This design was run with modified .lib files in place of the original ASAP7 PDK's. Gate delays, capacitances and power were changed (see the excerpt below), so these are not the results of the original ASAP7. The PDK's .lef, .gds and wire RC files are unchanged.

==> config.mk <==
export PLATFORM = asap7
export DESIGN_NAME = bitrev_reorder_buffer_flat
export DESIGN_NICKNAME = d
export VERILOG_FILES = /design/src/rtl/bitrev_reorder_buffer_if.sv /design/src/rtl/bitrev_reorder_buffer.sv /design/src/flat_wrapper.sv
export SDC_FILE = /design/constraint.sdc
export NUM_CORES = 1
export LEC_CHECK = 0
export BC_NLDM_LIB_FILES = /design/modified/asap7sc7p5t_AO_RVT_FF_nldm_211120.lib /design/modified/asap7sc7p5t_INVBUF_RVT_FF_nldm_220122.lib /design/modified/asap7sc7p5t_OA_RVT_FF_nldm_211120.lib /design/modified/asap7sc7p5t_SIMPLE_RVT_FF_nldm_211120.lib /design/modified/asap7sc7p5t_SEQ_RVT_FF_nldm_220123.lib
export BUFFER_PORTS_ARGS = -buffer_cell BUFx2_ASAP7_75t_R
export CORE_ASPECT_RATIO = 0.75
export CORE_UTILIZATION = 55
export CORNER = BC
export DETAILED_ROUTE_END_ITERATION = 12
export GPL_ROUTABILITY_DRIVEN = 1
export PLACE_DENSITY_LB_ADDON = 0.15
export SLEW_MARGIN = 20
export SYNTH_ARGS = -nofsm -noshare
export SYNTH_HDL_FRONTEND = slang
export SYNTH_SLANG_ARGS = --single-unit
==> constraint.sdc <==
# times in ps, capacitances in fF
create_clock -name clk -period 290 [get_ports clk]
set_input_delay 29 -clock clk [delete_from_list [all_inputs] [get_ports clk]]
set_output_delay 29 -clock clk [all_outputs]
set_load 1 [all_outputs]
==> src/rtl/bitrev_reorder_buffer_if.sv <==
// Streaming bundle for the bit-reversal reorder buffer: frame-size config,
// natural-order input stream and bit-reversed output stream.
interface bitrev_reorder_buffer_if #(
  parameter int DATA_W = 8
);
  logic [7:0]        log_n_cfg;
  logic              in_valid;
  logic              in_ready;
  logic [DATA_W-1:0] in_data;
  logic              out_valid;
  logic              out_ready;
  logic [DATA_W-1:0] out_data;
  logic              out_last;

  // Coefficient source / butterfly side
  modport master (
    output log_n_cfg, in_valid, in_data, out_ready,
    input  in_ready, out_valid, out_data, out_last
  );

  // Reorder buffer side
  modport slave (
    input  log_n_cfg, in_valid, in_data, out_ready,
    output in_ready, out_valid, out_data, out_last
  );
endinterface

==> src/rtl/bitrev_reorder_buffer.sv <==
// Single-buffered frame store: loads 2^k coefficients in natural order, then
// replays them in bit-reversed index order. Load and drain never overlap.
//
// state   | meaning
// --------+-----------------------------------------------------------
// S_LOAD  | accepting input words into mem[wr_cnt], output idle
// S_DRAIN | presenting mem[rev_k(rd_cnt)], input held off
module bitrev_reorder_buffer #(
  parameter int DATA_W = 8,
  parameter int LOG_N  = 3
) (
  input logic                    clk,
  input logic                    rst_n,
  bitrev_reorder_buffer_if.slave bus
);
  localparam int N_MAX = 1 << LOG_N;
  localparam int CW    = LOG_N + 1;

  localparam logic [0:0] S_LOAD  = 1'b0;
  localparam logic [0:0] S_DRAIN = 1'b1;

  logic [0:0]        state_q;
  logic [DATA_W-1:0] mem [N_MAX];
  logic [CW-1:0]     wr_cnt;
  logic [CW-1:0]     rd_cnt;
  logic [CW-1:0]     k_q;

  logic [CW-1:0]     k_cfg;
  logic [CW-1:0]     k_wr;
  logic [CW-1:0]     wr_last;
  logic [CW-1:0]     rd_last;
  logic [LOG_N-1:0]  rd_rev_full;
  logic [LOG_N-1:0]  rd_idx;
  logic              in_ready_i;
  logic              out_valid_i;
  logic              in_fire;
  logic              out_fire;

  assign in_ready_i  = (state_q == S_LOAD);
  assign out_valid_i = (state_q == S_DRAIN);
  assign in_fire     = bus.in_valid & in_ready_i;
  assign out_fire    = out_valid_i & bus.out_ready;

  // Frame-size clamp; the first word of a frame already uses the new size,
  // so the write side looks at the live config while wr_cnt is zero.
  always_comb begin
    k_cfg = CW'(LOG_N);
    if (bus.log_n_cfg != 8'd0 && bus.log_n_cfg <= 8'(LOG_N)) begin
      k_cfg = CW'(bus.log_n_cfg);
    end
    k_wr    = (wr_cnt == '0) ? k_cfg : k_q;
    wr_last = CW'((1 << k_wr) - 1);
    rd_last = CW'((1 << k_q) - 1);
  end

  // Reverse the low k bits of rd_cnt: full-width reversal, then drop the
  // (LOG_N - k) bits that came from the always-zero top of the counter.
  always_comb begin
    rd_rev_full = '0;
    for (int b = 0; b < LOG_N; b++) begin
      rd_rev_full[b] = rd_cnt[LOG_N-1-b];
    end
    rd_idx = rd_rev_full >> (CW'(LOG_N) - k_q);
  end

  assign bus.in_ready  = in_ready_i;
  assign bus.out_valid = out_valid_i;
  assign bus.out_data  = out_valid_i ? mem[rd_idx] : '0;
  assign bus.out_last  = out_valid_i && (rd_cnt == rd_last);

  // Load/drain sequencing with write/read index counters and latched size.
  always_ff @(posedge clk or negedge rst_n) begin
    if (!rst_n) begin
      state_q <= S_LOAD;
      wr_cnt  <= '0;
      rd_cnt  <= '0;
      k_q     <= CW'(LOG_N);
    end else begin
      case (state_q)
        S_LOAD: begin
          if (in_fire) begin
            if (wr_cnt == '0) begin
              k_q <= k_cfg;
            end
            if (wr_cnt == wr_last) begin
              wr_cnt  <= '0;
              state_q <= S_DRAIN;
            end else begin
              wr_cnt <= wr_cnt + 1'b1;
            end
          end
        end
        S_DRAIN: begin
          if (out_fire) begin
            if (rd_cnt == rd_last) begin
              rd_cnt  <= '0;
              state_q <= S_LOAD;
            end else begin
              rd_cnt <= rd_cnt + 1'b1;
            end
          end
        end
        default: state_q <= S_LOAD;
      endcase
    end
  end

  // Coefficient store; cleared on reset so a discarded frame leaves no trace.
  always_ff @(posedge clk or negedge rst_n) begin
    if (!rst_n) begin
      for (int i = 0; i < N_MAX; i++) begin
        mem[i] <= '0;
      end
    end else if (in_fire) begin
      mem[wr_cnt[LOG_N-1:0]] <= bus.in_data;
    end
  end
endmodule

==> src/flat_wrapper.sv <==
// flat-port wrapper written by rule: the top's interface ports become plain ports
module bitrev_reorder_buffer_flat 
#(
  parameter int DATA_W = 8,
  parameter int LOG_N  = 3
)
  (clk, rst_n, bus_log_n_cfg, bus_in_valid, bus_in_data, bus_out_ready, bus_in_ready, bus_out_valid, bus_out_data, bus_out_last);
  bitrev_reorder_buffer_if #(.DATA_W(DATA_W)) bus_i ();
  input logic clk;
  input logic rst_n;
  input wire logic [$bits(bus_i.log_n_cfg)-1:0] bus_log_n_cfg;
  input wire logic [$bits(bus_i.in_valid)-1:0] bus_in_valid;
  input wire logic [$bits(bus_i.in_data)-1:0] bus_in_data;
  input wire logic [$bits(bus_i.out_ready)-1:0] bus_out_ready;
  output wire logic [$bits(bus_i.in_ready)-1:0] bus_in_ready;
  output wire logic [$bits(bus_i.out_valid)-1:0] bus_out_valid;
  output wire logic [$bits(bus_i.out_data)-1:0] bus_out_data;
  output wire logic [$bits(bus_i.out_last)-1:0] bus_out_last;
  assign bus_i.log_n_cfg = bus_log_n_cfg;
  assign bus_i.in_valid = bus_in_valid;
  assign bus_i.in_data = bus_in_data;
  assign bus_i.out_ready = bus_out_ready;
  assign bus_in_ready = bus_i.in_ready;
  assign bus_out_valid = bus_i.out_valid;
  assign bus_out_data = bus_i.out_data;
  assign bus_out_last = bus_i.out_last;
  bitrev_reorder_buffer #(.DATA_W(DATA_W), .LOG_N(LOG_N)) u_core (.clk(clk), .rst_n(rst_n), .bus(bus_i));
endmodule
==> asap7_excerpts/config.mk <==
# Some lines of asap7/config.mk
# The design's config.mk overrides what is set with ?=.
export DONT_USE_CELLS          = *x1p*_ASAP7* *xp*_ASAP7*
export DONT_USE_CELLS          += SDF* ICG*
export PLACE_DENSITY ?= 0.60
export MIN_ROUTING_LAYER       ?= M2
export MIN_CLK_ROUTING_LAYER   ?= M4
export MAX_ROUTING_LAYER       ?= M7
==> asap7_excerpts/tech.lef <==
# Some lines of asap7/lef/asap7_tech_1x_201209.lef
LAYER M1
  TYPE ROUTING ;
  DIRECTION VERTICAL ;
  PITCH 0.036 ;
  WIDTH 0.018 ;
END M1
LAYER M2
  TYPE ROUTING ;
  DIRECTION HORIZONTAL ;
  WIDTH 0.018 ;
  PITCH 0.045 0.036 ;
END M2
LAYER M3
  TYPE ROUTING ;
  DIRECTION VERTICAL ;
  PITCH 0.036 ;
  WIDTH 0.018 ;
END M3
LAYER M4
  TYPE ROUTING ;
  DIRECTION HORIZONTAL ;
  PITCH 0.048 ;
  WIDTH 0.024 ;
END M4
LAYER M5
  TYPE ROUTING ;
  DIRECTION VERTICAL ;
  PITCH 0.048 ;
  WIDTH 0.024 ;
END M5
LAYER M6
  TYPE ROUTING ;
  DIRECTION HORIZONTAL ;
  PITCH 0.064 ;
  WIDTH 0.032 ;
END M6
LAYER M7
  TYPE ROUTING ;
  DIRECTION VERTICAL ;
  PITCH 0.064 ;
  WIDTH 0.032 ;
  TYPE ROUTING ;
  DIRECTION VERTICAL ;
END M7
# Some lines of asap7/lef/asap7sc7p5t_28_R_1x_220121a.lef
SITE asap7sc7p5t
  CLASS CORE ;
  SIZE 0.054 BY 0.270 ;
END asap7sc7p5t
==> asap7_excerpts/setRC.tcl <==
# Some lines of asap7/setRC.tcl
# Resistance in kohm and capacitance in fF, per um of wire. Final timing uses extracted values instead.
set_layer_rc -layer M2 -resistance 4.62311E-02 -capacitance 1.84542E-01
set_layer_rc -layer M3 -resistance 3.63251E-02 -capacitance 1.53955E-01
set_layer_rc -layer M4 -resistance 2.03083E-02 -capacitance 1.89434E-01
set_layer_rc -layer M5 -resistance 1.93005E-02 -capacitance 1.71593E-01
set_layer_rc -layer M6 -resistance 1.18619E-02 -capacitance 1.76146E-01
set_layer_rc -layer M7 -resistance 1.25311E-02 -capacitance 1.47030E-01
set_wire_rc -signal -resistance 3.23151E-02 -capacitance 1.73323E-01
set_wire_rc -clock -resistance 5.13971E-02 -capacitance 1.44549E-01
==> asap7_excerpts/modified/cells.lib <==
/* modified .lib (not the original values) */
/* Excerpt of the modified library that the flow read. Cells: for some kinds of gate, the type with
   the most instances after synthesis of run 1. It also covers part of the worst setup path after
   layout of run 1. Delay tables are given for some arcs of that path, cut to the rows and columns
   near its slews and loads. Where several tables fit an arc's edges, the slowest sets its delay;
   tables that set no delay on this path are left out. Further tables are examples, with their first
   few index points only. All files have the units and conditions of the first. Everything else is
   left out. */
/* /design/modified/asap7sc7p5t_AO_RVT_FF_nldm_211120.lib (modified) */
library (asap7sc7p5t_AO_RVT_FF_nldm_211120) {
  delay_model : table_lookup;
  capacitive_load_unit (1,ff);
  leakage_power_unit : "1pW";
  time_unit : "1ps";
  voltage_unit : "1V";
  input_threshold_pct_fall : 50;
  input_threshold_pct_rise : 50;
  nom_voltage : 0.77;
  output_threshold_pct_fall : 50;
  output_threshold_pct_rise : 50;
  slew_lower_threshold_pct_fall : 10;
  slew_lower_threshold_pct_rise : 10;
  slew_upper_threshold_pct_fall : 90;
  slew_upper_threshold_pct_rise : 90;
  lu_table_template (delay_template_7x7_x1) {
    variable_1 : input_net_transition;
    variable_2 : total_output_net_capacitance;
  }
  power_lut_template (power_template_7x7_x1) {
    variable_1 : input_transition_time;
    variable_2 : total_output_net_capacitance;
  }
  cell (AO21x1_ASAP7_75t_R) {
    area : 0.08748;
    leakage_power () {
      value : 70.533;
    }
    pin (Y) {
      direction : output;
      function : "(A1 * A2) + (B)";
      timing () {
        related_pin : "A1";
        timing_sense : positive_unate;
        timing_type : combinational;
        cell_rise (delay_template_7x7_x1) {
          index_1 ("5, 10, 20");
          index_2 ("0.72, 1.44");
          values ( \
            "12.1824, 14.4298", \
            "13.0499, 15.3009", \
            "14.4861, 16.7783" \
          );
        }
      }
      internal_power () {
        related_pin : "B";
        when : "(!A1 * !A2)";
        rise_power (power_template_7x7_x1) {
          index_1 ("5, 10, 20");
          index_2 ("0.72, 1.44, 2.88");
          values ( \
            "0.124563, 0.130423, 0.135505", \
            "0.118582, 0.123404, 0.128664", \
            "0.11508, 0.119451, 0.125006" \
          );
        }
      }
    }
    pin (A1) {
      direction : input;
      capacitance : 0.558007;
      rise_capacitance : 0.558007;
      fall_capacitance : 0.550437;
    }
    pin (A2) {
      direction : input;
      capacitance : 0.570756;
      rise_capacitance : 0.570756;
      fall_capacitance : 0.570601;
    }
    pin (B) {
      direction : input;
      capacitance : 0.571017;
      rise_capacitance : 0.564136;
      fall_capacitance : 0.571017;
    }
  }
}
/* /design/modified/asap7sc7p5t_INVBUF_RVT_FF_nldm_220122.lib (modified) */
library (asap7sc7p5t_INVBUF_RVT_FF_nldm_211120) {
  lu_table_template (delay_template_7x7_x1) {
    variable_1 : input_net_transition;
    variable_2 : total_output_net_capacitance;
  }
  cell (BUFx16f_ASAP7_75t_R) {
    area : 0.32076;
    pin (Y) {
      direction : output;
      function : "A";
      timing () {
        related_pin : "A";
        timing_sense : positive_unate;
        timing_type : combinational;
        cell_fall (delay_template_7x7_x1) {
          index_1 ("10, 20, 40");
          index_2 ("11.52, 23.04");
          values ( \
            "18.6258, 21.4596", \
            "22.1236, 24.9549", \
            "27.7624, 30.6963" \
          );
        }
      }
    }
    pin (A) {
      direction : input;
      capacitance : 1.7663;
      rise_capacitance : 1.76605;
      fall_capacitance : 1.7663;
    }
  }
  cell (BUFx2_ASAP7_75t_R) {
    area : 0.0729;
    leakage_power () {
      value : 55.6663;
    }
    pin (Y) {
      direction : output;
      function : "A";
    }
    pin (A) {
      direction : input;
      capacitance : 0.392389;
      rise_capacitance : 0.392389;
      fall_capacitance : 0.39216;
    }
  }
  cell (BUFx3_ASAP7_75t_R) {
    area : 0.08748;
    pin (Y) {
      direction : output;
      function : "A";
      timing () {
        related_pin : "A";
        timing_sense : positive_unate;
        timing_type : combinational;
        cell_rise (delay_template_7x7_x1) {
          index_1 ("10, 20, 40");
          index_2 ("1.44, 2.88");
          values ( \
            "14.3093, 16.1076", \
            "17.2498, 19.0696", \
            "21.1427, 23.0301" \
          );
        }
      }
    }
    pin (A) {
      direction : input;
      capacitance : 0.471589;
      rise_capacitance : 0.471489;
      fall_capacitance : 0.471589;
    }
  }
  cell (INVx1_ASAP7_75t_R) {
    area : 0.04374;
    leakage_power () {
      value : 30.6592;
    }
    pin (Y) {
      direction : output;
      function : "!A";
      timing () {
        related_pin : "A";
        timing_sense : negative_unate;
        timing_type : combinational;
        cell_rise (delay_template_7x7_x1) {
          index_1 ("5, 10");
          index_2 ("0.72, 1.44, 2.88");
          values ( \
            "5.25102, 7.24765, 11.1574", \
            "6.74533, 8.94786, 12.84" \
          );
        }
      }
    }
    pin (A) {
      direction : input;
      capacitance : 0.663205;
      rise_capacitance : 0.663168;
      fall_capacitance : 0.663205;
    }
  }
}
/* /design/modified/asap7sc7p5t_OA_RVT_FF_nldm_211120.lib (modified) */
library (asap7sc7p5t_OA_RVT_FF_nldm_211120) {
  lu_table_template (delay_template_7x7_x1) {
    variable_1 : input_net_transition;
    variable_2 : total_output_net_capacitance;
  }
  cell (OA211x2_ASAP7_75t_R) {
    area : 0.11664;
    leakage_power () {
      value : 103.278;
    }
    pin (Y) {
      direction : output;
      function : "(A1 * B * C) + (A2 * B * C)";
      timing () {
        related_pin : "C";
        timing_sense : positive_unate;
        timing_type : combinational;
        when : "(A1 * !A2 * B)";
        cell_rise (delay_template_7x7_x1) {
          index_1 ("5, 10, 20");
          index_2 ("1.44, 2.88");
          values ( \
            "24.2202, 27.6779", \
            "25.1582, 28.6153", \
            "26.7883, 30.2274" \
          );
        }
      }
    }
    pin (A1) {
      direction : input;
      capacitance : 0.503284;
      rise_capacitance : 0.499074;
      fall_capacitance : 0.503284;
    }
    pin (A2) {
      direction : input;
      capacitance : 0.53049;
      rise_capacitance : 0.530162;
      fall_capacitance : 0.53049;
    }
    pin (B) {
      direction : input;
      capacitance : 0.406426;
      rise_capacitance : 0.406426;
      fall_capacitance : 0.400171;
    }
    pin (C) {
      direction : input;
      capacitance : 0.415953;
      rise_capacitance : 0.415953;
      fall_capacitance : 0.408402;
    }
  }
}
/* /design/modified/asap7sc7p5t_SIMPLE_RVT_FF_nldm_211120.lib (modified) */
library (asap7sc7p5t_SIMPLE_RVT_FF_nldm_250407) {
  lu_table_template (delay_template_7x7) {
    variable_1 : input_net_transition;
    variable_2 : total_output_net_capacitance;
  }
  power_lut_template (power_template_7x7) {
    variable_1 : input_transition_time;
    variable_2 : total_output_net_capacitance;
  }
  cell (AND2x2_ASAP7_75t_R) {
    area : 0.08748;
    cell_leakage_power : 60.3171;
    leakage_power () {
      value : 60.3171;
    }
    pin (Y) {
      direction : output;
      function : "(A * B)";
    }
    pin (A) {
      direction : input;
      capacitance : 0.480698;
      rise_capacitance : 0.480698;
      fall_capacitance : 0.471101;
    }
    pin (B) {
      direction : input;
      capacitance : 0.490459;
      rise_capacitance : 0.489718;
      fall_capacitance : 0.490459;
    }
  }
  cell (AND3x2_ASAP7_75t_R) {
    area : 0.10206;
    pin (Y) {
      direction : output;
      function : "(A * B * C)";
      timing () {
        related_pin : "C";
        timing_sense : positive_unate;
        timing_type : combinational;
        cell_rise (delay_template_7x7) {
          index_1 ("5, 10");
          index_2 ("1.44, 2.88");
          values ( \
            "28.5775, 32.5938", \
            "29.5324, 33.5429" \
          );
        }
      }
    }
    pin (A) {
      direction : input;
      capacitance : 0.556007;
      rise_capacitance : 0.555275;
      fall_capacitance : 0.556007;
    }
    pin (B) {
      direction : input;
      capacitance : 0.520485;
      rise_capacitance : 0.520485;
      fall_capacitance : 0.511147;
    }
    pin (C) {
      direction : input;
      capacitance : 0.54869;
      rise_capacitance : 0.54869;
      fall_capacitance : 0.538625;
    }
  }
  cell (NAND2x1_ASAP7_75t_R) {
    area : 0.08748;
    cell_leakage_power : 58.4182;
    leakage_power () {
      value : 58.4182;
    }
    pin (Y) {
      direction : output;
      function : "(!A) + (!B)";
      timing () {
        related_pin : "B";
        timing_sense : negative_unate;
        timing_type : combinational;
        cell_rise (delay_template_7x7) {
          index_1 ("20, 40");
          index_2 ("0.72, 1.44");
          values ( \
            "8.13742, 10.4004", \
            "10.7971, 13.7619" \
          );
        }
      }
    }
    pin (A) {
      direction : input;
      capacitance : 0.722917;
      rise_capacitance : 0.722917;
      fall_capacitance : 0.700358;
    }
    pin (B) {
      direction : input;
      capacitance : 0.723969;
      rise_capacitance : 0.72289;
      fall_capacitance : 0.723969;
    }
  }
  cell (NOR2x1_ASAP7_75t_R) {
    area : 0.08748;
    cell_leakage_power : 27.065;
    leakage_power () {
      value : 27.065;
    }
    pin (Y) {
      direction : output;
      function : "(!A * !B)";
      timing () {
        related_pin : "A";
        timing_sense : negative_unate;
        timing_type : combinational;
        cell_rise (delay_template_7x7) {
          index_1 ("5, 10");
          index_2 ("0.72, 1.44");
          values ( \
            "8.44325, 10.794", \
            "9.95984, 12.3856" \
          );
        }
      }
      internal_power () {
        related_pin : "B";
        rise_power (power_template_7x7) {
          index_1 ("5, 10, 20");
          index_2 ("0.72, 1.44");
          values ( \
            "0.716816, 0.733381", \
            "0.698398, 0.712136", \
            "0.695143, 0.702114" \
          );
        }
      }
    }
    pin (A) {
      direction : input;
      capacitance : 0.893341;
      rise_capacitance : 0.863255;
      fall_capacitance : 0.893341;
    }
    pin (B) {
      direction : input;
      capacitance : 0.905436;
      rise_capacitance : 0.905436;
      fall_capacitance : 0.903829;
    }
  }
  cell (OR2x2_ASAP7_75t_R) {
    area : 0.08748;
    pin (Y) {
      direction : output;
      function : "(A) + (B)";
      timing () {
        related_pin : "A";
        timing_sense : positive_unate;
        timing_type : combinational;
        cell_fall (delay_template_7x7) {
          index_1 ("10, 20, 40");
          index_2 ("1.44, 2.88");
          values ( \
            "16.3816, 18.6403", \
            "18.4377, 20.6973", \
            "21.6024, 23.9373" \
          );
        }
      }
    }
    pin (A) {
      direction : input;
      capacitance : 0.38466;
      rise_capacitance : 0.376212;
      fall_capacitance : 0.38466;
    }
    pin (B) {
      direction : input;
      capacitance : 0.383268;
      rise_capacitance : 0.383268;
      fall_capacitance : 0.382886;
    }
  }
  cell (OR3x1_ASAP7_75t_R) {
    area : 0.08748;
    cell_leakage_power : 46.5963;
    leakage_power () {
      value : 46.5963;
    }
    pin (Y) {
      direction : output;
      function : "(A) + (B) + (C)";
    }
    pin (A) {
      direction : input;
      capacitance : 0.437976;
      rise_capacitance : 0.437976;
      fall_capacitance : 0.437153;
    }
    pin (B) {
      direction : input;
      capacitance : 0.410835;
      rise_capacitance : 0.402978;
      fall_capacitance : 0.410835;
    }
    pin (C) {
      direction : input;
      capacitance : 0.433;
      rise_capacitance : 0.424219;
      fall_capacitance : 0.433;
    }
  }
  cell (TIEHIx1_ASAP7_75t_R) {
    area : 0.04374;
    cell_leakage_power : 0.830252;
    leakage_power () {
      value : 0.830252;
    }
    pin (H) {
      direction : output;
      function : "1";
    }
  }
  cell (XNOR2x2_ASAP7_75t_R) {
    area : 0.16038;
    cell_leakage_power : 118.861;
    leakage_power () {
      value : 118.861;
    }
    pin (Y) {
      direction : output;
      function : "(A * B) + (!A * !B)";
      timing () {
        related_pin : "A";
        timing_sense : non_unate;
        timing_type : combinational;
        cell_rise (delay_template_7x7) {
          index_1 ("5, 10, 20");
          index_2 ("1.44, 2.88, 5.76");
          values ( \
            "14.7221, 16.3319, 19.2222", \
            "15.5424, 17.1561, 20.0434", \
            "16.9782, 18.5898, 21.4846" \
          );
        }
      }
    }
    pin (A) {
      direction : input;
      capacitance : 0.919904;
      rise_capacitance : 0.914455;
      fall_capacitance : 0.919904;
    }
    pin (B) {
      direction : input;
      capacitance : 0.862189;
      rise_capacitance : 0.862189;
      fall_capacitance : 0.780484;
    }
  }
}
/* /design/modified/asap7sc7p5t_SEQ_RVT_FF_nldm_220123.lib (modified) */
library (asap7sc7p5t_SEQ_RVT_FF_nldm_220123) {
  lu_table_template (delay_template_7x7) {
    variable_1 : input_net_transition;
    variable_2 : total_output_net_capacitance;
  }
  power_lut_template (passive_power_template_7x1) {
    variable_1 : input_transition_time;
  }
  cell (DFFASRHQNx1_ASAP7_75t_R) {
    area : 0.37908;
    leakage_power () {
      value : 120.123;
    }
    pin (QN) {
      direction : output;
      function : "IQN";
      timing () {
        related_pin : "CLK";
        timing_sense : non_unate;
        timing_type : rising_edge;
        cell_fall (delay_template_7x7) {
          index_1 ("10, 20");
          index_2 ("1.44, 2.88, 5.76");
          values ( \
            "33.5823, 38.6356, 46.3399", \
            "35.8191, 40.8793, 48.584" \
          );
        }
      }
    }
    pin (CLK) {
      direction : input;
      capacitance : 0.377364;
      rise_capacitance : 0.377364;
      fall_capacitance : 0.377219;
      internal_power () {
        when : "(!D * !RESETN * !SETN * !QN)";
        rise_power (passive_power_template_7x1) {
          index_1 ("5, 10");
          values ( \
            "0.29436, 0.290101" \
          );
        }
      }
    }
    pin (D) {
      direction : input;
      capacitance : 0.467572;
      rise_capacitance : 0.467572;
      fall_capacitance : 0.465383;
    }
    pin (RESETN) {
      direction : input;
      capacitance : 0.602182;
      rise_capacitance : 0.602182;
      fall_capacitance : 0.600227;
    }
    pin (SETN) {
      direction : input;
      capacitance : 0.873345;
      rise_capacitance : 0.871582;
      fall_capacitance : 0.873345;
    }
    ff (IQN,IQNN) {
      clear : "!SETN";
      clocked_on : "CLK";
      next_state : "!D";
      preset : "!RESETN";
    }
  }
}
The following results are with the modified .lib, not the original.
Yosys cells after proc, flatten, opt, wreduce, memory -nomap -nowiden --
Index checks and enable logic that the tools add are counted.
Operators by class: add/sub/neg operators 5, $mul 0, divide/modulo/power cells 0, magnitude comparators 4, eq/ne operators 2, shifts and indexed selects 3, multiplexer cells 16, bitwise gates (word level) 5, reduce and logical (&&, ||, !) cells 7
Operators with widths (number):
- $bwmux 64 | 1
- $mux 8 | 4
- $bmux 8 s3 | 1
- $demux 8 s3 | 1
- $mux 4 | 4
- $add 4x1->4 const B | 2
- $eq 4x4->1 | 2
- $ge 4x4->1 const B | 2
- $le 8x2->1 const B | 1
- $not 3->4 | 2
- $reduce_bool 8->1 | 1
- $shl 1x4->4 const A | 2
- $sub 4x2->4 const B | 2
- $logic_not 4->1 | 1
- $lt 4x1->1 const B | 1
- $mux 1 | 4
- $reduce_and 2->1 | 2
- $shr 3x4->3 | 1
- $sub 2x4->4 const A | 1
- $logic_and 1x1->1 | 3
- $and 1x1->1 | 2
- $pmux 1 s2 | 1
- $not 1->1 | 1
Word-level totals: register bits after elaboration 77, latch bits 0, RAM bits 0, bits in read-only memories 0, input port bits 20, memories 0

Logic depth before layout (Yosys ltp) --
Gate-level depths: netlist of run 1.
depth after elaboration 10, depth in mapped cells 8, depth with buffers taken out 6

Worst setup path before layout of run 1 --
Ideal clock, no wire load.
path kind reg2out, start point register u_core.k_q[0], end point output bus_out_data[0], data arrival time 195.3 ps, required time 261.0 ps, path slack 65.7 ps, stages on the path, launching flop included 8, path through DFFASRHQNx1 > INVx2 > OA211x2 > OA21x2 > BUFx6f > OA211x2 > OR3x1 > AND3x2
On the way: cells in the longest elaborated chain, start to end 7
Ends and longest elaborated chain:
- start: declaration | line bitrev_reorder_buffer.sv:26 | logic [CW-1:0] k_q;
- start signal: assignment | line bitrev_reorder_buffer.sv:77 | k_q <= CW'(LOG_N);
- start signal: assignment | line bitrev_reorder_buffer.sv:83 | k_q <= k_cfg;
- $sub 2x4->4 | line bitrev_reorder_buffer.sv:63 | rd_idx = rd_rev_full >> (CW'(LOG_N) - k_q);
- $shr 3x4->3 | line bitrev_reorder_buffer.sv:63
- $not 3->4 (implied by the code) | line bitrev_reorder_buffer.sv:68 | assign bus.out_data = out_valid_i ? mem[rd_idx] : '0;
- $bmux 8 s3 | line bitrev_reorder_buffer.sv:68
- $mux 8 (implied by the code) (2 in series) | line bitrev_reorder_buffer.sv:68
- $mux 8 | line bitrev_reorder_buffer.sv:68
- end: declaration | line flat_wrapper.sv:17 | output wire logic [$bits(bus_i.out_data)-1:0] bus_out_data;
No other way between the ends. The select of a mux whose other input is x is not followed.

Final worst setup path of run 1 --
start point register u_core.k_q[1], end point output bus_out_data[5]
Same word-level chain as after synthesis.

The excerpt's cells in the synthesized netlist of run 1 --
Cells by type:
- DFFASRHQNx1 | number 77, area of all instances 29.189 sq um
- AO21x1 | number 66, area of all instances 5.774 sq um
- NOR2x1 | number 52, area of all instances 4.549 sq um
- NAND2x1 | number 45, area of all instances 3.937 sq um
- INVx1 | number 40, area of all instances 1.750 sq um
- OA211x2 | number 31, area of all instances 3.616 sq um
- BUFx2 | number 27, area of all instances 1.968 sq um
- OR3x1 | number 24, area of all instances 2.100 sq um
- AND2x2 | number 15, area of all instances 1.312 sq um
- AND3x2 | number 9, area of all instances 0.919 sq um
- BUFx3 | number 9, area of all instances 0.787 sq um
- OR2x2 | number 4, area of all instances 0.350 sq um
- XNOR2x2 | number 2, area of all instances 0.321 sq um
- TIEHIx1 | number 1, area of all instances 0.044 sq um
- other types (19) | number 68, area of all instances 7.917 sq um
- all cells | number 470, area of all instances 64.531 sq um

Slew, load and delay along the final worst setup path of run 1 --
Loads are pin plus wire capacitance. Wire resistance can move a delay away from a plain table lookup.
Launch: path kind reg2out, clock arrival at the launching flip-flop 47.9 ps
Arc by arc:
- DFFASRHQNx1 | pins CLK to QN, edges rise to fall, wire delay to the input 0.0 ps, input transition 16.8 ps, load 5.09 fF, arc delay 45.9 ps
- OR2x2 | pins A to Y, edges fall to fall, wire delay to the input 0.2 ps, input transition 31.4 ps, load 2.78 fF, arc delay 22.3 ps
- OR3x2 | pins A to Y, edges fall to fall, wire delay to the input 0.2 ps, input transition 11.0 ps, load 3.72 fF, arc delay 26.0 ps
- BUFx16f | pins A to Y, edges fall to fall, wire delay to the input 0.4 ps, input transition 15.5 ps, load 22.98 fF, arc delay 20.2 ps
- NAND2x1 | pins B to Y, edges fall to rise, wire delay to the input 9.5 ps, input transition 33.6 ps, load 0.84 fF, arc delay 10.4 ps
- OA211x2 | pins C to Y, edges rise to rise, wire delay to the input 0.1 ps, input transition 11.3 ps, load 1.28 fF, arc delay 25.0 ps
- OR3x1 | pins B to Y, edges rise to rise, wire delay to the input 0.2 ps, input transition 11.9 ps, load 0.85 fF, arc delay 11.7 ps
- AND3x2 | pins C to Y, edges rise to rise, wire delay to the input 0.1 ps, input transition 7.2 ps, load 1.18 fF, arc delay 28.2 ps
- BUFx3 | pins A to Y, edges rise to rise, wire delay to the input 0.2 ps, input transition 14.5 ps, load 1.22 fF, arc delay 15.3 ps
End of the path: data arrival time 264.0 ps, required time 261.0 ps, path slack -3.0 ps

The following results are with the modified .lib, not the original.
==> results_dict.tcl, run 1 <==
set metrics [dict create \
    outcome "complete, but fails checks" \
    violations "setup timing" \
    netlist_top_cells_area "DFFASRHQNx1, AO21x1, NOR2x1" \
    vias 4723 \
    hold_path_class "in2async" \
    fin_tns_setup_ps -9.05 \
    cts_sinks 77 \
    synth_cells 470 \
    peakVddDrop_mv 6.23 \
    drc 0 \
    grt_usage 0.104 \
    regArea_sq_um 29.2 \
    syn_area_per_cell_sq_um 0.137 \
    clock_latency_ps 49 \
    fmax_ghz 3.41 \
    n_fill_cell 627 \
    wl_per_cell_microns 2.09 \
    grt_first_pass_wirelength_microns 2130 \
    wl_m4_microns 191 \
    syn_area_sq_um 64.5 \
    cts-root-buf "BUFx4" \
    path_class "reg2out" \
    tightest_slew_ps 126 \
    gp_congestion 0.601 \
    tritoncts "built" \
    ys_types 33 \
    dr.pass1.iters 3 \
    finalMaxSlewViolations 0 \
    rr_worst_depth 6 \
    io_pins 31 \
    finalCritPeriodShare 1.01 \
    die_area_sq_um 165 \
    rows 34 \
    synth_flop_cell "DFFASRHQNx1" \
    hold_viol 0 \
    final_cell_mix "DFFASRHQNx1, TIEHIx1, AO21x1, NOR2x1, NAND2x1" \
    worstPathMaxFanout 29 \
    place_hpwl_microns 883 \
    regToRegStartpoint "u_core.wr_cnt[1]$_DFFE_PN0P_" \
    cellLeakagePower_uw 0.0263 \
    antennaDiodeCount 0 \
    dr.first_iter.drc_count 129 \
    finalSetupViolCount 4 \
    clockBufferDepth 2 \
    die_x_microns 14.5 \
    htreeDepth 3 \
    max_slew_margin 0.607 \
    grt_max_degree 48 \
    vias_per_cell 7.33 \
    powerDensity_nw_per_um2 31700 \
    die-height_microns 11.4 \
    drt-m2-wl_microns 519 \
    min_period_ps 293 \
    worst_slack_ps -3.01 \
    cts_made_buffers 9 \
    r2r_slack_ps 53 \
    core-area_sq_um 115 \
    r2r-end "u_core.wr_cnt[2]$_DFFE_PN0P_" \
    wirelength_microns 1350 \
    yosysWarningCount 1 \
    rsz0062_at_grt "yes" \
    synth_top_cell_by_area "DFFASRHQNx1" \
    nets 591 \
    grt_pass1_vias 4148 \
    m3WireLength_microns 612 \
    drive_gt1_frac 0.280 \
    area_growth_pct 13.3 \
    end_kind "primary output" \
    crit_required_ps 261 \
    io_buffers 30 \
    holdWs_ps 1.98 \
    fin_skew_ps 2.97 \
    yosysSeqAreaShare 0.452 \
    path_clk_slew_ps 17 \
    overflow 0 \
    synth_seq_cells 77 \
    start_kind "flip-flop" \
    synthArstFlopShare 1.00 \
    multi_input_area_sq_um 30.2 \
    synth_top_area_frac 0.452 \
    start_util 0.564 \
    dp_slack_ps 20.6 \
    drtAntennaViolNets 0 \
    drv_cap 0 \
    worstPathArrival_ps 264 \
]
per-stage QoR:
step           std cells  area, sq um  utilization  power (uW)
2_1_floorplan        546         67.9            -        1850
3_3_place_gp         613         69.5        0.607        1930
3_5_place_dp         613         69.5        0.607        1940
4_1_cts              642         72.7        0.635        2290
5_1_grt              644         73.1        0.639        2390
6_report             644         73.1        0.639        2320
report_power, final:
part           internal, uW  switching (uW)  leakage [uW]
clock                   144             110      0.000713
combinational           805             490        0.0198
sequential              618             150       0.00572
total                  1570             751        0.0263
cells by family (layout without fill, tap and decap cells):
logic type             count (synthesis)  after routing  share of synthesized area
XOR/XNOR                               2              2                    0.00497
flip-flops                            77             77                      0.452
other                                  1             77                   0.000678
AND/OR/NAND/NOR                      171            171                      0.239
buffers and inverters                 86            114                     0.0874
AO/OA/AOI/OAI                        133            135                      0.216
metal layers:
| layer | up-vias | share of wire | global-route usage |
|---|---|---|---|
| M1 | 1706 | - | - |
| M2 | 2620 | 0.38 | 0.264 |
| M3 | 368 | 0.45 | 0.194 |
| M4 | 29 | 0.14 | 0.0297 |
| M5 | 0 | 0.019 | 0.0223 |
| M6 | 0 | 0 | 0 |
| M7 | - | 0 | 0 |
flip-flops by register name (all words and copies together), names as in the netlist:
name                  cells
u_core.rd_cnt             4
u_core.wr_cnt             4
u_core.bus.out_valid      1
u_core.mem               64
u_core.k_q                4
cell usage after synthesis (2+ instances only):
| master | count |
|---|---|
| BUFx6f | 5 |
| OA21x2 | 14 |
| AO22x1 | 2 |
| AO32x1 | 4 |
| XNOR2x2 | 2 |
| OAI21x1 | 5 |
| OR5x1 | 2 |
| NOR2x1 | 52 |
| AOI21x1 | 3 |
| OA211x2 | 31 |
| BUFx4f | 2 |
| INVx1 | 40 |
| AO211x2 | 2 |
| OA22x2 | 2 |
| AOI22x1 | 2 |
| AND4x1 | 7 |
| AO21x1 | 66 |
| BUFx3 | 9 |
| AND3x1 | 8 |
| AND2x2 | 15 |
| OR3x1 | 24 |
| AND3x2 | 9 |
| BUFx2 | 27 |
| OR4x1 | 3 |
| DFFASRHQNx1 | 77 |
| NAND2x1 | 45 |
| INVx2 | 3 |
| OR2x2 | 4 |
cell type report:
type	instances	share of cell area
Tie cell	77	0.0461
Clock buffer	13	0.0177
Multi-Input combinational cell	308	0.413
Sequential cell	77	0.399
Tap cell	68	0.0271
Timing Repair Buffer	55	0.0682
Inverter	43	0.0263
Clock inverter	3	0.00259
worst max-delay path by stage:
| stage | start | end | slack [ps] | depth (start not counted) |
|---|---|---|---|---|
| 6_report | u_core.k_q[1]$_DFFE_PN1P_ | bus_out_data[5] | -3 | 8 |
| 5_1_grt | u_core.k_q[1]$_DFFE_PN1P_ | bus_out_data[5] | -10 | 7 |
| 4_1_cts | u_core.k_q[1]$_DFFE_PN1P_ | bus_out_data[5] | -1 | 7 |
| 3_5_place_dp | u_core.k_q[1]$_DFFE_PN1P_ | bus_out_data[5] | 21 | 7 |
| 3_3_place_gp | u_core.k_q[0]$_DFFE_PN1P_ | bus_out_data[3] | 27 | 7 |
| 2_1_floorplan | u_core.k_q[0]$_DFFE_PN1P_ | bus_out_data[0] | 66 | 7 |
critical path, cell delays in order, from the launching register on:
cell and delay [ps]:
DFFASRHQNx1 46, OR2x2 22, OR3x2 26, BUFx16f 20, NAND2x1 10, OA211x2 25
OR3x1 12, AND3x2 28, BUFx3 15
what timing repair did:
item / 4_1_cts / 5_1_grt
gates cloned: 3 / 0
pin swaps: 12 / 7
setup buffers: 10 / 0
setup endpoints to repair: 8 / 8
hold endpoints to repair: 0 / 2
resized for setup: 13 / 7
hold buffers: 0 / 2
No activity file was read; power rests on OpenSTA's default activity.
==> run 2: changes to the inputs <==
Settings changed: REMOVE_ABC_BUFFERS set to 1.
The following results are with the modified .lib, not the original.
==> run 2 against run 1 <==
Against the previous run:
- the flow still finishes with violations (setup timing)
- total power is 1.6% lower
- non-clock buffer count is 2 lower
- register-to-register slack better by 2 ps
- clock power is 4% lower
==> results_dict.tcl, run 2 (synthesis results as in run 1) <==
set metrics [dict create \
    outcome "complete, but fails checks" \
    violations "setup timing" \
    fin_skew_ps 2.88 \
    rsz0062_at_grt "yes" \
    die-height_microns 11.4 \
    hold_path_class "in2reg" \
    power.internal_uw 1550 \
    gp_congestion 0.539 \
    final_cell_mix "DFFASRHQNx1, TIEHIx1, AO21x1, NOR2x1, NAND2x1" \
    grt_max_degree 59 \
    hold_viol 0 \
    dp_slack_ps 21.9 \
    wl_per_cell_microns 2.01 \
    die_area_sq_um 165 \
    cts_made_buffers 9 \
    drive_gt1_frac 0.274 \
    io_buffers 30 \
    tightest_slew_ps 123 \
    max_slew_margin 0.616 \
    cts_sinks 77 \
    cellLeakagePower_uw 0.0255 \
    min_period_ps 294 \
    start_kind "flip-flop" \
    drtAntennaViolNets 0 \
    r2r_slack_ps 55 \
    grt_pass1_vias 3925 \
    vias_per_cell 7.08 \
    finalCoreUtilization 0.633 \
    place_hpwl_microns 846 \
    finalMaxSlewViolations 0 \
    grt_first_pass_wirelength_microns 2020 \
    end_kind "primary output" \
    drc 0 \
    overflow 0 \
    clock_latency_ps 48 \
    htreeDepth 3 \
    clockBufferDepth 2 \
    peakVddDrop_mv 6.09 \
    worstPathArrival_ps 265 \
    core-area_sq_um 115 \
    rows 34 \
    switchingPower_uw 735 \
    finalSetupViolCount 8 \
    antennaDiodeCount 0 \
    path_class "reg2out" \
    fin_tns_setup_ps -22.0 \
    largest_reg_flops 64 \
    die_x_microns 14.5 \
    start_util 0.564 \
    grt_usage 0.0993 \
    powerDensity_nw_per_um2 31500 \
    n_fill_cell 646 \
    area_growth_pct 12.3 \
    combPwrFrac 0.557 \
    io_pins 31 \
    worst_slack_ps -4.29 \
    clkPwrFrac 0.107 \
    nets 588 \
    dr.pass1.iters 3 \
    seqPwrFrac 0.336 \
    top_register "u_core.mem" \
    drt-m2-wl_microns 512 \
    dp.cells 614 \
    wirelength_microns 1290 \
    tritoncts "built" \
    p_sw_frac 0.322 \
    crit_required_ps 261 \
    m3WireLength_microns 580 \
    vias 4541 \
    fmax_ghz 3.40 \
    cts-root-buf "BUFx4" \
    drv_cap 0 \
    finalCritPeriodShare 1.01 \
    wl_m4_microns 161 \
    dr.first_iter.drc_count 118 \
    path_clk_slew_ps 17 \
    worstPathMaxFanout 58 \
    fin_cells 641 \
]
## run 2: cell count changes in the layout (fill, tap and decap cells not counted)
cell,previous run,this run
BUFx4f,2,1
BUFx16f,1,0
AND2x4,1,0
BUFx12f,0,1
OR3x1,22,24
BUFx10,1,0
BUFx6f,3,2
INVx1,40,39
AND2x2,14,15
INVx2,5,7
OR3x2,2,0
OA21x2,16,15
## run 2: worst paths after layout
kind,endpoint,depth (start not counted),from
max,bus_out_data[4],8,u_core.k_q[1]$_DFFE_PN1P_
min,u_core.k_q[1]$_DFFE_PN1P_,2,bus_log_n_cfg[1]
max reg2reg,u_core.wr_cnt[1]$_DFFE_PN0P_,6,u_core.wr_cnt[1]$_DFFE_PN0P_
min reg2reg,u_core.k_q[3]$_DFFE_PN0P_,1,u_core.k_q[3]$_DFFE_PN0P_
max in group asynchronous,u_core.mem[26]$_DFFE_PN0P_,2,rst_n
min in group asynchronous,u_core.k_q[3]$_DFFE_PN0P_,1,rst_n
## run 2: worst max-delay path, cell delays in order (launching register included)
cell and delay [ps]:
DFFASRHQNx1 46, OR2x2 23, OR3x1 23, BUFx12f 23
NAND2x1 10, OA211x2 26, OR3x1 12, AND3x2 27
BUFx3 15
## run 2: final cells by class
| cell class | instances | area (sq um) | area share |
|---|---|---|---|
| clock inverters | 4 | 0.248 | 0.00342 |
| repair buffers | 53 | 4.58 | 0.0632 |
| tie cells | 77 | 3.37 | 0.0465 |
| well taps | 68 | 1.98 | 0.0274 |
| clock buffers | 12 | 1.18 | 0.0163 |
| flip-flops and latches | 77 | 29.2 | 0.403 |
| inverters | 43 | 1.94 | 0.0267 |
| multi-input cells | 307 | 30.0 | 0.414 |
## run 2: metrics by stage
step,cell area [sq um],hold slack [ps],power [uW]
after floorplan,64.1,8.37,1740
after global placement,69.5,36.6,1930
after detailed placement,69.5,37.1,1940
after CTS,72.3,1.40,2270
after global routing,72.5,0.191,2360
final,72.5,2.93,2280
## run 2: routing by layer
layer  track usage  share of wire
M7               0              0
M6               0              0
M5          0.0291          0.027
M4          0.0319           0.12
M3           0.177           0.45
M2           0.252           0.40
## run 2: what timing repair did
item,CTS,global route
gates cloned,1,0
setup buffers,9,0
gates resized for setup,12,1
endpoints found under the setup margin,8,8
hold endpoints to repair,0,1
hold buffers,0,1
pin swaps,8,4
## run 2: power groups by stage
stage	combinational, uW	sequential (uW)	clock (uW)
floorplan	968	777	0
global placement	1160	774	0
detailed placement	1170	776	0
CTS	1260	765	247
global route	1320	777	259
finish	1270	766	244
==> run 3: changes to the inputs <==
Settings changed: RECOVER_POWER set to 100.
The following results are with the modified .lib, not the original.
==> run 3 against run 2 <==
Against the previous run:
- the run still ends with setup timing unresolved
- hold slack gained 0.22 ps
- first-iteration DRC count shrank 2.5%
- routed wire length shrank 0.31%
- global-route usage is the same
- maximum frequency is essentially flat
- total power shrank 0.22%
- setup slack is essentially flat
- sequential power is essentially flat
- critical path type unchanged
- critical endpoint unchanged
==> results_dict.tcl, run 3 (synthesis results as in run 1) <==
set metrics [dict create \
    finalCritPeriodShare 1.01 \
    die_x_microns 14.5 \
    overflow 0 \
    finalSetupViolCount 8 \
    cts_sinks 77 \
    fin_tns_setup_ps -18.5 \
    peakVddDrop_mv 6.09 \
    tightest_slew_ps 123 \
    io_pins 31 \
    cts-root-buf "BUFx4" \
    tritoncts "built" \
    seqPwrFrac 0.337 \
    place_hpwl_microns 846 \
    hold_viol 0 \
    grt_first_pass_wirelength_microns 2020 \
    io_buffers 30 \
    fin_skew_ps 2.88 \
    fmax_ghz 3.40 \
    worst_slack_ps -4.34 \
    placed_area_sq_um 69.5 \
    clockBufferDepth 2 \
    vias_per_cell 7.11 \
    worstPathArrival_ps 265 \
    vias 4557 \
    grt_max_degree 59 \
    core-area_sq_um 115 \
    powerDensity_nw_per_um2 31400 \
    combPwrFrac 0.556 \
    drive_gt1_frac 0.274 \
    clkPwrFrac 0.107 \
    grt_usage 0.0993 \
    min_period_ps 294 \
    dr.pass1.iters 3 \
    clock_latency_ps 48 \
    max_slew_margin 0.617 \
    drtAntennaViolNets 0 \
    path_class "reg2out" \
    area_growth_pct 12.2 \
    n_fill_cell 646 \
    path_clk_slew_ps 16 \
    htreeDepth 3 \
    outcome "complete, but fails checks" \
    violations "setup timing" \
    power.internal_uw 1540 \
    largest_reg_flops 64 \
    end_kind "primary output" \
    worstPathMaxFanout 58 \
    drc 0 \
    nets 588 \
    rsz0062_at_grt "yes" \
    switchingPower_uw 734 \
    dp_slack_ps 21.9 \
    finalMaxSlewViolations 0 \
    hold_path_class "in2reg" \
    rows 34 \
    p_sw_frac 0.323 \
    cts_made_buffers 9 \
    start_util 0.564 \
    final_cell_mix "DFFASRHQNx1, TIEHIx1, AO21x1, NOR2x1, NAND2x1" \
    final_area_sq_um 72.4 \
    start_kind "flip-flop" \
    top_register "u_core.mem" \
    crit_required_ps 261 \
    grt_pass1_vias 3925 \
    dr.first_iter.drc_count 115 \
    wl_per_cell_microns 2.00 \
    wirelength_microns 1290 \
    cellLeakagePower_uw 0.0254 \
    die-height_microns 11.4 \
    antennaDiodeCount 0 \
    gp_congestion 0.539 \
    die_area_sq_um 165 \
    finalCoreUtilization 0.632 \
    drv_cap 0 \
]
## run 3: repair_timing
item                       CTS  global route
gates resized for setup     12             1
setup endpoints to repair    8             8
hold buffers                 0             1
cloned                       1             0
pin swaps                    8             4
setup buffers                9             0
hold endpoints to repair     0             1
## run 3: cell type report
type | instances | area (sq um) | area share
Sequential cell | 77 | 29.2 | 0.403
Tap cell | 68 | 1.98 | 0.0274
Multi-Input combinational cell | 307 | 30.0 | 0.415
Tie cell | 77 | 3.37 | 0.0465
Clock inverter | 4 | 0.248 | 0.00342
Timing Repair Buffer | 53 | 4.46 | 0.0616
Clock buffer | 12 | 1.18 | 0.0163
Inverter | 43 | 1.94 | 0.0268
## run 3: layer usage
layer,vias up,global-route usage,wire [microns]
M1,1699,-,-
M2,2523,0.252,510
M3,300,0.177,578
M4,35,0.0319,160
M5,0,0.0291,35
M6,0,0,0
M7,-,0,0
## run 3: worst max-delay path: stages (launching register included)
cell and delay [ps]:
DFFASRHQNx1 46, OR2x2 23, OR3x1 23, BUFx12f 23
NAND2x1 10, OA211x2 27, OR3x1 12, AND3x2 27
BUFx3 15
## run 3: power groups by stage
stage | clock [uW] | sequential, uW | combinational [uW]
finish | 244 | 766 | 1270
global route | 259 | 778 | 1320
CTS | 247 | 765 | 1260
detailed placement | 0 | 776 | 1170
global placement | 0 | 774 | 1160
floorplan | 0 | 777 | 968
## run 3: worst paths after layout
path	startpoint	to	slack, ps	cells past startpoint
hold reg to reg	u_core.k_q[2]$_DFFE_PN0P_	u_core.k_q[2]$_DFFE_PN0P_	38	1
hold / removal	bus_log_n_cfg[1]	u_core.k_q[1]$_DFFE_PN1P_	3	2
setup / recovery	u_core.k_q[1]$_DFFE_PN1P_	bus_out_data[4]	-4	8
setup reg to reg	u_core.wr_cnt[1]$_DFFE_PN0P_	u_core.wr_cnt[2]$_DFFE_PN0P_	56	6
min in group asynchronous	rst_n	u_core.k_q[3]$_DFFE_PN0P_	5	1
max in group asynchronous	rst_n	u_core.mem[26]$_DFFE_PN0P_	196	2
## run 3: metrics by stage
stage	power (uW)	hold slack [ps]	instances
final	2280	3.16	641
after global routing	2360	0.191	641
after CTS	2270	1.40	640
after detailed placement	1940	37.1	614
after global placement	1930	36.6	614
after floorplan	1740	8.37	503
